## src/rtl/aurora_hls_nfc.sv

```systemverilog
// Native flow control generator for an Aurora RX path: issues XOFF when the RX FIFO
// crosses its high watermark and XON once it drains below its low watermark.
module aurora_hls_nfc #(
  parameter logic [15:0] XOFF_WORD = 16'h0100,
  parameter logic [15:0] XON_WORD  = 16'h0000
) (
  input  logic        clk,
  input  logic        rst_n,
  input  logic        fifo_rx_prog_full,
  input  logic        fifo_rx_prog_empty,
  input  logic        s_axi_nfc_tready,
  output logic        s_axi_nfc_tvalid,
  output logic [15:0] s_axi_nfc_tdata
);

  typedef enum logic [1:0] {
    StOn      = 2'd0,
    StSendXoff = 2'd1,
    StOff     = 2'd2,
    StSendXon = 2'd3
  } state_e;

  state_e      state_q, state_d;
  logic        tvalid_q, tvalid_d;
  logic [15:0] tdata_q, tdata_d;
  logic        handshake;

  assign handshake = tvalid_q & s_axi_nfc_tready;

  // Pending words are never withdrawn; flags are only re-evaluated in ON/OFF.
  always_comb begin
    state_d = state_q;
    unique case (state_q)
      StOn: begin
        if (fifo_rx_prog_full) state_d = StSendXoff;
      end
      StSendXoff: begin
        if (handshake) state_d = StOff;
      end
      StOff: begin
        // prog_full dominates so simultaneous flags never trigger XON
        if (fifo_rx_prog_empty && !fifo_rx_prog_full) state_d = StSendXon;
      end
      StSendXon: begin
        if (handshake) state_d = StOn;
      end
      default: state_d = StOn;
    endcase
  end

  // Outputs are decoded from the next state so they are registered alongside it.
  always_comb begin
    tvalid_d = 1'b0;
    tdata_d  = XON_WORD;
    unique case (state_d)
      StSendXoff: begin
        tvalid_d = 1'b1;
        tdata_d  = XOFF_WORD;
      end
      StSendXon: begin
        tvalid_d = 1'b1;
        tdata_d  = XON_WORD;
      end
      default: begin
        tvalid_d = 1'b0;
        tdata_d  = XON_WORD;
      end
    endcase
  end

  // rst_n is active-high despite its name.
  always_ff @(posedge clk) begin
    if (rst_n) begin
      state_q  <= StOn;
      tvalid_q <= 1'b0;
      tdata_q  <= 16'h0000;
    end else begin
      state_q  <= state_d;
      tvalid_q <= tvalid_d;
      tdata_q  <= tdata_d;
    end
  end

  assign s_axi_nfc_tvalid = tvalid_q;
  assign s_axi_nfc_tdata  = tdata_q;

endmodule

```

## config.mk

```make
export PLATFORM = ihp-sg13g2
export DESIGN_NAME = aurora_hls_nfc
export DESIGN_NICKNAME = d
export VERILOG_FILES = /design/src/rtl/aurora_hls_nfc.sv
export SDC_FILE = /design/constraint.sdc
export NUM_CORES = 1
export LEC_CHECK = 0
export ABC_AREA = 1
export BUFFER_PORTS_ARGS = -buffer_cell sg13g2_buf_4
export CORE_AREA = 18 18 81 84
export CTS_CLUSTER_DIAMETER = 60
export DETAILED_ROUTE_END_ITERATION = 10
export DIE_AREA = 0 0 99 102
export HOLD_SLACK_MARGIN = 0.03
export REMOVE_ABC_BUFFERS = 1
export SLEW_MARGIN = 20
export SYNTH_ARGS = -nofsm -noshare
export SYNTH_HDL_FRONTEND = slang
export SYNTH_SLANG_ARGS = --single-unit
export TNS_END_PERCENT = 10
```

## constraint.sdc

```tcl
create_clock -name clk -period 0.9 [get_ports clk]
set_clock_uncertainty 0.05 [all_clocks]
set_input_delay 0.09 -clock clk [delete_from_list [all_inputs] [get_ports clk]]
set_output_delay 0.09 -clock clk [all_outputs]
set_load 0.05 [all_outputs]
```

## ihp-sg13g2_excerpts/config.mk

```make
# Excerpt of ihp-sg13g2/config.mk
# The design's config.mk overrides what is set with ?=.
export DONT_USE_CELLS += \
sg13g2_lgcp_1 \
sg13g2_sighold \
sg13g2_slgcp_1 \
sg13g2_dfrbp_2
export IO_PLACER_V ?= Metal2
export IO_PLACER_H ?= Metal3
export MIN_ROUTING_LAYER    ?= Metal2
export MAX_ROUTING_LAYER    ?= Metal5
```

## ihp-sg13g2_excerpts/tech.lef

```lef
# Excerpt of ihp-sg13g2/lef/sg13g2_tech.lef
LAYER Metal2
  TYPE ROUTING ;
  DIRECTION VERTICAL ;
  PITCH 0.48 ;
  WIDTH 0.20 ;
END Metal2
LAYER Metal3
  TYPE ROUTING ;
  DIRECTION HORIZONTAL ;
  PITCH 0.42 ;
  WIDTH 0.20 ;
END Metal3
LAYER Metal4
  TYPE ROUTING ;
  DIRECTION VERTICAL ;
  PITCH 0.48 ;
  WIDTH 0.20 ;
END Metal4
LAYER Metal5
  TYPE ROUTING ;
  DIRECTION HORIZONTAL ;
  PITCH 0.42 ;
  WIDTH 0.20 ;
END Metal5
# Excerpt of ihp-sg13g2/lef/sg13g2_stdcell.lef
SITE CoreSite
  CLASS CORE ;
  SIZE 0.48 BY 3.78 ;
END CoreSite
```

## ihp-sg13g2_excerpts/setRC.tcl

```tcl
# Excerpt of ihp-sg13g2/setRC.tcl
# Resistance in kohm and capacitance in pF, per um of wire. Final timing uses extracted values instead.
set_layer_rc -layer Metal2 -resistance 2.53519E-03 -capacitance 1.69121E-04
set_layer_rc -layer Metal3 -resistance 1.54329E-03 -capacitance 1.82832E-04
set_layer_rc -layer Metal4 -resistance 6.31424E-04 -capacitance 1.66454E-04
set_layer_rc -layer Metal5 -resistance 6.84051E-04 -capacitance 8.57431E-05
set_wire_rc -signal -resistance 2.07259E-03 -capacitance 1.73072E-04
set_wire_rc -clock -resistance 2.48603E-03 -capacitance 1.44812E-04
```

## ihp-sg13g2_excerpts/cells.lib

```liberty
/* An excerpt, not the whole library; the values are those that the flow read. Cells: for some kinds
   of gate, the type with the most instances after synthesis of the first run. It also covers part
   of the worst setup path after synthesis of the first run. Delay tables are given for some arcs of
   that path, cut to the rows and columns near its slews and loads. Other cells, attributes and
   tables are omitted. */
/* ihp-sg13g2/lib/sg13g2_stdcell_typ_1p20V_25C.lib */
library (sg13g2_stdcell_typ_1p20V_25C) {
  delay_model : table_lookup;
  capacitive_load_unit (1,pf);
  leakage_power_unit : "1pW";
  time_unit : "1ns";
  voltage_unit : "1V";
  nom_temperature : 25;
  nom_voltage : 1.2;
  operating_conditions (sg13g2_stdcell_typ_1p20V_25C) {
    process : 1;
    temperature : 25;
    voltage : 1.2;
  }
  lu_table_template (TIMING_DELAY_7x7ds1) {
    variable_1 : input_net_transition;
    variable_2 : total_output_net_capacitance;
  }
  cell (sg13g2_buf_1) {
    area : 7.2576;
    cell_leakage_power : 110.317;
    pin (X) {
      direction : "output";
      function : "A";
    }
    pin (A) {
      direction : "input";
      capacitance : 0.00226339;
    }
  }
  cell (sg13g2_dfrbpq_1) {
    area : 48.9888;
    cell_leakage_power : 510.516;
    pin (Q) {
      direction : "output";
      function : "IQ";
      timing () {
        related_pin : "CLK";
        timing_sense : non_unate;
        timing_type : rising_edge;
        cell_rise (TIMING_DELAY_7x7ds1) {
          index_1 ("0.0186, 0.0966");
          index_2 ("0.039, 0.0648, 0.108");
          values ( \
            "0.264872, 0.336742, 0.456284", \
            "0.303134, 0.374646, 0.494267" \
          );
        }
      }
    }
    pin (CLK) {
      direction : "input";
      capacitance : 0.00276968;
    }
    pin (D) {
      direction : "input";
      capacitance : 0.00141962;
    }
    pin (RESET_B) {
      direction : "input";
      capacitance : 0.00508666;
    }
    ff (IQ,IQN) {
      clear : "RESET_B'";
      clocked_on : "CLK";
      next_state : "D";
    }
  }
  cell (sg13g2_inv_1) {
    area : 5.4432;
    cell_leakage_power : 63.0032;
    pin (Y) {
      direction : "output";
      function : "!(A)";
    }
    pin (A) {
      direction : "input";
      capacitance : 0.00286745;
    }
  }
  cell (sg13g2_nand2_2) {
    area : 10.8864;
    cell_leakage_power : 160.595;
    pin (Y) {
      direction : "output";
      function : "!(A*B)";
      timing () {
        related_pin : "A";
        timing_sense : negative_unate;
        timing_type : combinational;
        cell_fall (TIMING_DELAY_7x7ds1) {
          index_1 ("0.174, 0.3294");
          index_2 ("0.001, 0.0468");
          values ( \
            "0.0604594, 0.205843", \
            "0.0763355, 0.262417" \
          );
        }
      }
    }
    pin (A) {
      direction : "input";
      capacitance : 0.00559162;
    }
    pin (B) {
      direction : "input";
      capacitance : 0.00571313;
    }
  }
  cell (sg13g2_nor2b_2) {
    area : 12.7008;
    pin (Y) {
      direction : "output";
      function : "!(A+!B_N)";
      timing () {
        related_pin : "B_N";
        timing_sense : positive_unate;
        timing_type : combinational;
        cell_rise (TIMING_DELAY_7x7ds1) {
          index_1 ("0.0186, 0.0966");
          index_2 ("0.001, 0.0468");
          values ( \
            "0.0785573, 0.213982", \
            "0.116584, 0.252127" \
          );
        }
      }
    }
    pin (A) {
      direction : "input";
      capacitance : 0.00567165;
    }
    pin (B_N) {
      direction : "input";
      capacitance : 0.00268047;
    }
  }
  cell (sg13g2_xnor2_1) {
    area : 14.5152;
    cell_leakage_power : 194.767;
    pin (Y) {
      direction : "output";
      function : "!(A^B)";
      timing () {
        related_pin : "B";
        timing_sense : non_unate;
        timing_type : combinational;
        cell_rise (TIMING_DELAY_7x7ds1) {
          index_1 ("0.0186, 0.0966, 0.174");
          index_2 ("0.001, 0.0234, 0.039");
          values ( \
            "0.04714, 0.18021, 0.270233", \
            "0.0754391, 0.216223, 0.306536", \
            "0.0931871, 0.250497, 0.341779" \
          );
        }
      }
    }
    pin (A) {
      direction : "input";
      capacitance : 0.00562179;
    }
    pin (B) {
      direction : "input";
      capacitance : 0.00508831;
    }
  }
}
```

Yosys cells after proc, flatten, opt, wreduce, memory -nomap -nowiden

Cells that the tools add are included.

Equal/unequal tests: 5
Multiplexer cells: 7
Bitwise gates (word level): 1
Reductions and logical operators: 4

Operators with widths:

| operator                                       | count |
|---|---|
| 2-to-1 mux 9 bit                               | 1 |
| 2-to-1 mux 2 bit                               | 4 |
| case mux 2 bit (4 select lines)                | 1 |
| == test 2 bit (second input constant)          | 3 |
| == test 2 x 1 -> 1 bit (second input constant) | 2 |
| logical NOT 2 bit                              | 1 |
| OR reduction 2 bit                             | 1 |
| AND 1 bit                                      | 1 |
| logical AND 1 bit                              | 1 |
| logical NOT 1 bit                              | 1 |
| 2-to-1 mux 1 bit                               | 1 |

Bits in registers: 19

Longest topological paths before layout

Gate-level depths: netlist of the first run.

Depth after elaboration: 7
Mapped depth: 7
Mapped depth without buffers: 7

Worst setup path before layout of the first run

Ideal clock, no wire load.

Kind: register to register
Start point: register tvalid_q, in the netlist s_axi_nfc_tvalid
End point: register tdata_q[8], in the netlist s_axi_nfc_tdata[8]
Arrival time: 0.644 ns
Data required time: 0.732 ns
Path slack: 0.088 ns
Cell stages (with the launch flop): 4
Clock period less this slack: 0.812 ns
Cell sequence: dfrbpq_1 > nand2_2 > xnor2_1 > nor2b_2

Longest elaborated chain between the ends: 5

RTL lines:

| item                                | line   | source |
|---|---|---|
| start, declared                     | 24     | `logic tvalid_q, tvalid_d;` |
| start signal, assigned              | 79     | `tvalid_q <= tvalid_d;` |
| AND 1 bit (*)                       | 28     | `assign handshake = tvalid_q & s_axi_nfc_tready;` |
| 2-to-1 mux 2 bit (on tied branches) | 45, 38 |  |
| case mux 2 bit (4 select lines) (*) | 33     | `unique case (state_q)` |
| == test 2 x 1 -> 1 bit (*)          | 55     | `unique case (state_d)` |
| 2-to-1 mux 9 bit (*)                | 55     |  |
| end signal, assigned                | 80     | `tdata_q <= tdata_d;` |
| end, declared                       | 25     | `logic [15:0] tdata_q, tdata_d;` |

Mark *: on every way between the ends. The rest lies on a longest branch, timed or not.
A chain may end at the register's enable or synchronous reset.

Worst setup path in the final report of the first run

Ends and elaborated chain as after synthesis.

Use of the excerpt's cells after synthesis of the first run

Instances and area:

| library cell                 | count | area (sq um) |
|---|---|---|
| buf_1                        | 15    | 108.9 |
| nand2_2                      | 5     | 54.4 |
| dfrbpq_1                     | 3     | 147.0 |
| inv_1                        | 3     | 16.3 |
| xnor2_1                      | 1     | 14.5 |
| nor2b_2                      | 1     | 12.7 |
| types not in the excerpt (7) | 7     | 59.9 |
| total                        | 35    | 413.7 |

Cell delays on the worst setup path before layout of the first run

Ideal clock, no wire load.

Kind: register to register
Launch clock arrival: 0.0000 ns

Arcs:

| library cell | arc      | edge in and out | slew at the input (ns) | fanout | load capacitance (pF) | cell delay (ns) |
|---|---|---|---|---|---|---|
| dfrbpq_1     | CLK to Q | rise to rise    | 0.0000                 | 4      | 0.0644                | 0.3265 |
| nand2_2      | A to Y   | rise to fall    | 0.2673                 | 2      | 0.0105                | 0.1054 |
| xnor2_1      | B to Y   | fall to rise    | 0.0816                 | 2      | 0.0057                | 0.0993 |
| nor2b_2      | B_N to Y | rise to rise    | 0.0860                 | 1      | 0.0014                | 0.1126 |

Arrival time: 0.6438 ns
Data required time: 0.7315 ns
Path slack: 0.0877 ns

==> metrics.csv, run 1 <==
stage,metric,value,unit
sta,hold_viol_final,0,
setup_path,critPathRequiredTime,0.87,ns
sta,worstMarginPinSlew,0.103,ns
global_route,antenna_found_initial,0,
setup_path,worst_r2r_endpoint,s_axi_nfc_tdata[8],
synth,ys_seq_elements,3,
route,antenna_left,0,
synth,synth-simple-area-share,24.6,%
placed_design,hpwl,769,um
power,ir_worst_vdd,3.60,mV
clock_tree,cts_setup_buffers,0,
placed_design,place_ws,0.208,ns
power,p_leak,0.217,uW
setup_path,reg2regPathDepth,3,
floorplan,dieWidth,99,um
global_route,grt_overflow,0,
sta,fmax,1.43,GHz
route,wl_per_cell,18.5,um
power,powerDensity,824,nW/um^2
hold_path,min_from,rst_n,
sta,period_needed,0.701,ns
route,vias,143,
hold_path,hold_end,state_q[1],
sta,rsz0062_at_grt,no,
floorplan,pin_count,22,
sta,fin_setup_tns,0,ns
global_route,track_usage,1.29,%
layout,finalNetCount,52,
sta,finalCritPeriodShare,77.9,%
clock_tree,htreeDepth,1,
global_route,grt_pass1_vias,148,
hold_path,min_path_type,in -> reg,
setup_path,cp_max_fo,4,
setup_path,worst_ep_arrival_time,0.67,ns
sta,drv_fanout,0,
setup_path,cp-start-kind,flip-flop,
route,drt_iter0_drc,26,
setup_path,rrSetupSlack,0.20,ns
synth,synth_cell_types,13,
flow_run,cap_violations,0,
clock_tree,clockRootBuffer,buf_2,
sta,finalSetupViolCount,0,
sta,setup_slack,0.199,ns
global_route,grt_pass1_wl,1140,um
clock_tree,cts_hold_buffers,0,
floorplan,initial_utilization,10.3,%
hold_path,holdPathStages,2,
synth,syn_inst,35,
floorplan,rows,17,
floorplan,core-area,4010,sq um
clock_tree,cts_tree,built,
route,drc,0,
placed_design,io_buffers,6,
setup_path,critPathKind,reg -> reg,
clock_tree,clock_latency,0.13,ns
synth,synth_comb_area_leader,buffers and inverters,
floorplan,die_area,10100,sq um
route,viasPerCell,3.11,
synth,synth-seq-area-share,35.5,%
global_route,grt_max_degree,5,
clock_tree,cts_buffers,3,
placed_design,gp_congestion,0.459,
layout,drive_gt1_share,37.0,%
synth,synthMuxAreaShare,0,%
clock_tree,clock_path_buffers,2,
route,drt-total-wl,850,um
sta,slew_violations,0,
synth,yosysWarnings,1,
synth,synth-xor-area-share,3.51,%
route,drtPass1Iterations,4,
layout,antennaDiodeCount,0,
clock_tree,cts_num_sinks,3,
synth,synth_compound_area_share,0,%
clock_tree,cts_resized,0,
floorplan,tap_cells,0,
synth,syn-cell-area,414,sq um
floorplan,die_h,102,um
setup_path,worstSetupEndpointType,flip-flop,
setup_path,worstReg2RegStart,s_axi_nfc_tvalid,
sta,slew_headroom,95.9,%
layout,area_delta_synth_final,30.7,%
synth,syn_avg_cell_area,11.8,sq um
clock_tree,path_clk_slew,0.03,ns
outcome,status,finished clean,
==> cell usage in the layout, fill, tap and decap left out, drive strengths merged <==
cell type	count
inv	5
tielo	15
buf	9
nand2	6
nor2b	1
nor2	2
tiehi	3
dfrbpq	3
nand3	1
xnor2	1
==> worst max-delay path, cell delays in order, from the launching register on <==
cell	delay [ns]
dfrbpq_1	0.22
nand2_2	0.08
xnor2_1	0.11
nor2b_2	0.12
==> flip-flops by register name (all words and copies together), names as in the netlist <==
| register | flops |
|---|---|
| s_axi_nfc_tdata | 1 |
| s_axi_nfc_tvalid | 1 |
| state_q | 1 |
==> how the worst max path moves through the flow <==
stage	startpoint	endpoint	slack, ns	depth (start not counted)
global placement	s_axi_nfc_tvalid	s_axi_nfc_tdata[8]	0.23	3
finish	s_axi_nfc_tvalid	s_axi_nfc_tdata[8]	0.20	3
CTS	s_axi_nfc_tvalid	s_axi_nfc_tdata[8]	0.19	3
detailed placement	s_axi_nfc_tvalid	s_axi_nfc_tdata[8]	0.21	3
global route	s_axi_nfc_tvalid	s_axi_nfc_tdata[8]	0.13	3
floorplan	s_axi_nfc_tvalid	s_axi_nfc_tdata[8]	0.09	3
==> synth_stat cells <==
cell	instances	area, sq um
inv_1	3	16.3
inv_4	1	10.9
nand2_2	5	54.4
nand2_1	1	7.26
xnor2_1	1	14.5
nand3_1	1	9.07
nor2_1	1	7.26
buf_1	15	109
tielo	1	7.26
dfrbpq_1	3	147
tiehi	1	7.26
nor2_2	1	10.9
nor2b_2	1	12.7
==> where the power goes <==
part | internal [uW] | total, uW | switching (uW)
Combinational | 32.8 | 132 | 99.4
Clock | 68.2 | 110 | 41.2
Sequential | 197 | 204 | 6.65
==> layout make-up <==
cell class,count,area [sq um]
Sequential cell,3,147
Multi-Input combinational cell,11,116
Clock buffer,3,27.2
Inverter,4,27.2
Clock inverter,1,5.44
Tie cell,18,131
Timing Repair Buffer,6,87.1
Fill cell,306,3470
==> metal layers <==
metal   GRT usage (%)  vias to the layer above  routed length, um
Metal5              0                        -                  0
Metal1              -                       92                  -
Metal4              0                        0                  0
Metal3           2.27                        0                360
Metal2           2.96                       51                490
==> per-stage QoR <==
step / cell area [sq um] / power [uW] / utilization (%) / cells / hold WS, ns
3_3_place_gp: 508 / 335 / 12.7 / 42 / 0.175
4_1_cts: 541 / 449 / 13.5 / 46 / 0.0324
6_report: 541 / 446 / 13.5 / 46 / 0.0352
5_1_grt: 541 / 465 / 13.5 / 46 / 0.0322
3_5_place_dp: 508 / 336 / 12.7 / 42 / 0.177
2_1_floorplan: 421 / 309 / - / 36 / 0.0959
==> logic make-up (layout without fill, tap and decap cells) <==
group,count (synthesis),count (layout)
buffers and inverters,19,14
and+or+nand+nor,10,10
DFF,3,3
other,2,18
xor gates and xnor gates,1,1
No activity file was read; power rests on OpenSTA's default activity.
==> run 2: changes to the inputs <==
Clock period 0.9 ns to 0.8 ns, I/O delays scaled along.
==> metrics.csv, run 2 (synthesis results as in run 1) <==
stage,metric,value,unit,change
power,power.share.clock,24.4,%,-0.2 points
clock_tree,cts_num_sinks,3,,unchanged
floorplan,die_area,10100,sq um,unchanged
sta,finalSetupViolCount,0,,unchanged
route,drt-total-wl,846,um,-0.47%
placed_design,place_ws,0.108,ns,-0.100 ns
setup_path,worst_ep_arrival_time,0.67,ns,about the same
sta,period_needed,0.701,ns,-0.000000100 ns
power,p_int,338,uW,+13%
setup_path,critPathRequiredTime,0.77,ns,-0.10 ns
setup_path,crit_cells,3,,unchanged
setup_path,critPathTopFamily,flip-flops,,
setup_path,cp.buffers_inverters,0,,unchanged
floorplan,tap_cells,0,,unchanged
setup_path,worstPathCellList,nand2_2 > xnor2_1 > nor2b_2,,
route,vias,147,,+2.8%
setup_path,worstReg2RegStart,s_axi_nfc_tvalid,,
sta,slew_headroom,95.9,%,unchanged
setup_path,cp-startpoint,s_axi_nfc_tvalid,,
floorplan,initial_utilization,10.3,%,unchanged
layout,mostFrequentLayoutCell,tielo,,
power,powerDensity,906,nW/um^2,+9.9%
clock_tree,cts_hold_buffers,1,,+1
route,drc,0,,unchanged
sta,setup_slack,0.0987,ns,-0.100 ns
layout,fillers,306,,unchanged
layout,area_delta_synth_final,34.6,%,
placed_design,io_buffers,6,,unchanged
global_route,grt_max_degree,5,,unchanged
clock_tree,cts_setup_buffers,0,,unchanged
sta,timing.hold.ws,0.161,ns,+0.126 ns
setup_path,slowest_stage,dfrbpq_1,,
power,ir_worst_vdd,4.05,mV,+12%
layout,drive_gt1_share,36.2,%,-0.79 points
layout,multiInputGateArea,116,sq um,unchanged
setup_path,cp-start-kind,flip-flop,,
setup_path,cp_max_fo,4,,unchanged
sta,fin_setup_tns,0,ns,unchanged
sta,hold_viol_final,0,,unchanged
layout,finalInstanceArea,557,sq um,+3.0%
clock_tree,clock_latency,0.13,ns,about the same
clock_tree,cts_buffers,3,,unchanged
clock_tree,clockRootBuffer,buf_2,,
layout,fin_util,13.9,%,+0.41 points
global_route,grt_overflow,0,,unchanged
sta,finalCritPeriodShare,87.7,%,+9.7 points
setup_path,worstSetupEndpointType,flip-flop,,
global_route,track_usage,1.29,%,unchanged
hold_path,holdPathStages,4,,+2
route,antenna_left,0,,unchanged
clock_tree,clock_path_buffers,2,,unchanged
placed_design,hpwl,769,um,unchanged
flow_run,cap_violations,0,,unchanged
layout,finalNetCount,53,,+1.9%
power,p_leak,0.216,uW,-0.36%
placed_design,gp_congestion,0.459,,unchanged
clock_tree,cts_tree,built,,
floorplan,core-area,4010,sq um,unchanged
floorplan,rows,17,,unchanged
setup_path,critPathKind,reg -> reg,,
layout,antennaDiodeCount,0,,unchanged
hold_path,min_path_type,in -> reg,,
clock_tree,path_clk_slew,0.03,ns,about the same
sta,fmax,1.43,GHz,unchanged
setup_path,slowest_delay,0.22,ns,about the same
route,drtPass1Iterations,4,,unchanged
floorplan,pin_count,22,,unchanged
power,swShare,32.9,%,-0.11 points
floorplan,dieWidth,99,um,unchanged
global_route,grt_pass1_vias,154,,+4.1%
setup_path,reg2regPathDepth,3,,unchanged
sta,rsz0062_at_grt,no,,
global_route,grt_pass1_wl,1150,um,+1.3%
outcome,status,finished clean,,
clock_tree,cts_resized,0,,unchanged
hold_path,min_from,s_axi_nfc_tready,,
sta,slew_violations,0,,unchanged
sta,drv_fanout,0,,unchanged
power,combPwrFrac,30.1,%,+0.4 points
clock_tree,htreeDepth,1,,unchanged
power,p_switching,166,uW,+13%
global_route,antenna_found_initial,0,,unchanged
route,wl_per_cell,18.0,um,-2.6%
layout,final_cell_mix,"tielo, buf_4, nand2_2, inv_1",,
floorplan,die_h,102,um,unchanged
sta,worstMarginPinSlew,0.103,ns,unchanged
route,drt_iter0_drc,26,,unchanged
layout,layout.area.seq,147,sq um,unchanged
power,power_frac_seq,45.5,%,-0.2 points
placed_design,place_area,508,sq um,unchanged
route,viasPerCell,3.13,,+0.61%
[run 2: cell count changes in the layout (fill, tap and decap cells not counted), sizes merged]
cell,before,now
dlygate4sd3,0,1
[run 2: worst paths after layout]
| kind | to | slack [ns] |
|---|---|---|
| setup / recovery | s_axi_nfc_tdata[8] | 0.1 |
| hold / removal | state_q[1] | 0.16 |
| setup reg to reg | s_axi_nfc_tdata[8] | 0.1 |
| hold reg to reg | state_q[1] | 0.35 |
[run 2: worst reg2reg max path, stage delays in order (launching register included)]
cell,delay (ns)
dfrbpq_1,0.22
nand2_2,0.08
xnor2_1,0.11
nor2b_2,0.12
[run 2: final cells by class]
class | instances | area share (%)
flip-flops and latches | 3 | 26.4
repair buffers | 7 | 18.6
clock inverters | 1 | 0.977
inverters | 4 | 4.89
multi-input cells | 11 | 20.8
clock buffers | 3 | 4.89
tie cells | 18 | 23.5
[run 2: power groups by stage]
stage	combinational, uW	sequential [uW]	clock (uW)
2_1_floorplan	100	248	0
3_3_place_gp	146	231	0
3_5_place_dp	147	232	0
4_1_cts	150	230	128
5_1_grt	162	231	134
6_report	152	229	123
[run 2: metrics by stage]
stage,instances,total power [uW]
5_1_grt,47,526
4_1_cts,47,508
3_3_place_gp,42,377
2_1_floorplan,36,348
3_5_place_dp,42,378
6_report,47,504
[run 2: metal layers]
| metal | track usage (%) | wire [um] | vias up |
|---|---|---|---|
| Metal2 | 3.01 | 489 | 53 |
| Metal3 | 2.23 | 357 | 0 |
| Metal1 | - | - | 94 |
| Metal5 | 0 | 0 | - |
| Metal4 | 0 | 0 | 0 |
==> run 3: changes to the inputs <==
Settings changed: ABC_AREA 1 to default, CORE_AREA 18 18 81 84 to 20 20 83 86, DIE_AREA 0 0 99 102 to 0 0 103 106.
==> metrics.csv, run 3 <==
stage,metric,value,unit,change
hold_path,min_path_type,in -> reg,,
sta,worstMarginPinSlew,0.117,ns,+0.0138 ns
layout,final_cell_mix,"tielo, buf_4, buf_2, dfrbpq_1, tiehi",,
clock_tree,clockRootBuffer,buf_2,,
setup_path,worst_r2r_endpoint,state_q[1],,
synth,ys_seq_elements,3,,unchanged
layout,mostFrequentLayoutCell,tielo,,
placed_design,gp_congestion,0.514,,+12%
hold_path,min_from,s_axi_nfc_tready,,
setup_path,rrSetupSlack,0.16,ns,+0.06 ns
setup_path,slowest_delay,0.36,ns,+0.14 ns
hold_path,hold_end,s_axi_nfc_tvalid,,
setup_path,cp-start-kind,input port,,
placed_design,io_buffers,6,,unchanged
power,ir_worst_vdd,0.744,mV,-82%
setup_path,reg2regPathDepth,3,,unchanged
power,p_leak,0.206,uW,-4.7%
global_route,grt_pass1_wl,1250,um,+8.1%
synth,synth.top_cell.area_share,40.5,%,+5.0 points
clock_tree,cts_tree,built,,
placed_design,hpwl,750,um,-2.5%
global_route,grt_max_degree,6,,+1
layout,area_delta_synth_final,39.5,%,
layout,fin_util,13.4,%,-0.48 points
route,vias,149,,+1.4%
floorplan,initial_utilization,9.62,%,-0.70 points
setup_path,cp_max_fo,3,,-1
sta,timing.hold.ws,0.0693,ns,-0.0919 ns
synth,synth.most_common_cell,buf_1,,
sta,slew_headroom,95.3,%,-0.55 points
setup_path,worstPathCellList,dlygate4sd3_1 > buf_4 > nor3_1,,
route,viasPerCell,3.63,,+16%
flow_run,cap_violations,0,,unchanged
clock_tree,cts_num_sinks,3,,unchanged
placed_design,place_ws,0.160,ns,+0.0518 ns
synth,synth_area_leaders,"dfrbpq_1, buf_1, a221oi_1, xnor2_1, nand3b_1",,
synth,syn-cell-area,363,sq um,-12%
synth,synth_comb_area_leader,buffers and inverters,,
sta,drv_fanout,0,,unchanged
sta,period_needed,0.671,ns,-0.0308 ns
clock_tree,htreeDepth,1,,unchanged
setup_path,worstSetupEndpointType,flip-flop,,
synth,synthMuxAreaShare,0,%,unchanged
floorplan,tap_cells,0,,unchanged
synth,yosys.area.top_type,dfrbpq_1,,
global_route,track_usage,1.25,%,-0.041 points
layout,finalInstanceArea,506,sq um,-9.1%
route,drtPass1Iterations,2,,-2
floorplan,dieWidth,103,um,+4.0%
clock_tree,clock_latency,0.13,ns,about the same
floorplan,core-area,3770,sq um,-5.9%
floorplan,rows,16,,-1
synth,yosys-top-cells-count,"buf_1, dfrbpq_1",,
clock_tree,cts_buffers,3,,unchanged
sta,slew_violations,0,,unchanged
hold_path,holdPathStages,2,,-2
sta,hold_viol_final,0,,unchanged
layout,finalNetCount,47,,-11%
setup_path,worstReg2RegStart,s_axi_nfc_tvalid,,
global_route,antenna_found_initial,0,,unchanged
sta,finalCritPeriodShare,83.8,%,-3.9 points
floorplan,pin_count,22,,unchanged
sta,finalSetupViolCount,0,,unchanged
synth,synth-simple-area-share,10.5,%,-14 points
placed_design,place_area,457,sq um,-10%
sta,setup_slack,0.129,ns,+0.0308 ns
sta,rsz0062_at_grt,no,,
route,drt-total-wl,851,um,+0.59%
setup_path,critPathRequiredTime,0.75,ns,-0.02 ns
clock_tree,cts_setup_buffers,0,,unchanged
synth,syn_avg_cell_area,12.5,sq um,+5.9%
global_route,grt_pass1_vias,177,,+15%
synth,synth_compound_area_share,9.00,%,+9.0 points
outcome,status,finished clean,,
setup_path,critPathKind,in -> reg,,
global_route,grt_overflow,0,,unchanged
floorplan,die_h,106,um,+3.9%
power,powerDensity,946,nW/um^2,+4.5%
synth,synth-xor-area-share,4.00,%,+0.49 points
synth,syn_inst,29,,-17%
route,drc,0,,unchanged
synth,synth-seq-area-share,40.5,%,+5.0 points
route,drt_iter0_drc,29,,+12%
route,antenna_left,0,,unchanged
synth,ys.flop_type,dfrbpq_1,,
layout,drive_gt1_share,24.4,%,-12 points
setup_path,worst_ep_arrival_time,0.62,ns,-0.05 ns
synth,yosysWarnings,1,,unchanged
setup_path,slowest_stage,dlygate4sd3_1,,
clock_tree,path_clk_slew,0.03,ns,about the same
layout,antennaDiodeCount,0,,unchanged
synth,synth_cell_types,13,,unchanged
sta,fmax,1.49,GHz,+4.6%
floorplan,die_area,10900,sq um,+8.1%
clock_tree,clock_path_buffers,2,,unchanged
route,wl_per_cell,20.8,um,+15%
sta,fin_setup_tns,0,ns,unchanged
[run 3: changes by cell type after synthesis, sizes merged]
cell    previous run  this run
nor2               2         1
a221oi             0         1
nand2              6         0
inv                4         1
nor2b              1         0
a21oi              0         1
nor3               0         1
o21ai              0         1
and2               0         1
nand3b             0         1
nand3              1         0
[run 3: metal layers]
layer / wire [um] / GRT usage (%) / vias to the layer above
Metal5: 0 / 0 / -
Metal4: 0 / 0 / 0
Metal3: 559 / 2.93 / 0
Metal2: 291 / 1.89 / 65
Metal1: - / - / 84
[run 3: power breakdown]
group / internal (uW) / switching [uW]
logic: 30.0 / 102
clock network: 76.6 / 42.7
registers: 220 / 6.67
total: 327 / 152
[run 3: area by class of cell]
cell class,instances,area (sq um)
fillers,284,3270
tie cells,18,131
inverters,1,7.26
clock inverters,1,5.44
clock buffers,3,27.2
repair buffers,7,103
multi-input cells,8,85.3
flip-flops and latches,3,147
[run 3: how the worst max path moves through the flow]
stage	slack, ns	start	depth (start not counted)	end
4_1_cts	0.15	state_q[1]	2	s_axi_nfc_tvalid
3_5_place_dp	0.16	state_q[1]	2	s_axi_nfc_tvalid
3_3_place_gp	0.18	state_q[1]	2	s_axi_nfc_tvalid
6_report	0.13	rst_n	3	s_axi_nfc_tdata[8]
5_1_grt	0.09	s_axi_nfc_tvalid	3	state_q[1]
2_1_floorplan	0.03	s_axi_nfc_tvalid	3	state_q[1]
[run 3: logic make-up (layout without fill, tap and decap cells)]
logic type / Yosys count / count (layout)
buffers and inverters: 16 / 12
and+or+nand+nor: 4 / 4
AOI/OAI and AO/OA: 3 / 3
DFF: 3 / 3
other: 2 / 18
xor gates and xnor gates: 1 / 1
[run 3: critical path, delay by kind of cell]
kind	cells	cell delay, ns
simple gates	1	0.10
buf+inv	2	0.44
[run 3: timing repair]
item                                   CTS  global route
endpoints found under the hold margin    0             1
resized for setup                        0             0
hold buffers                             0             1
[run 3: per-stage QoR]
step	total power, uW	instances
after floorplan	327	30
after global placement	353	36
after detailed placement	355	36
after CTS	477	40
after global routing	508	41
final	479	41
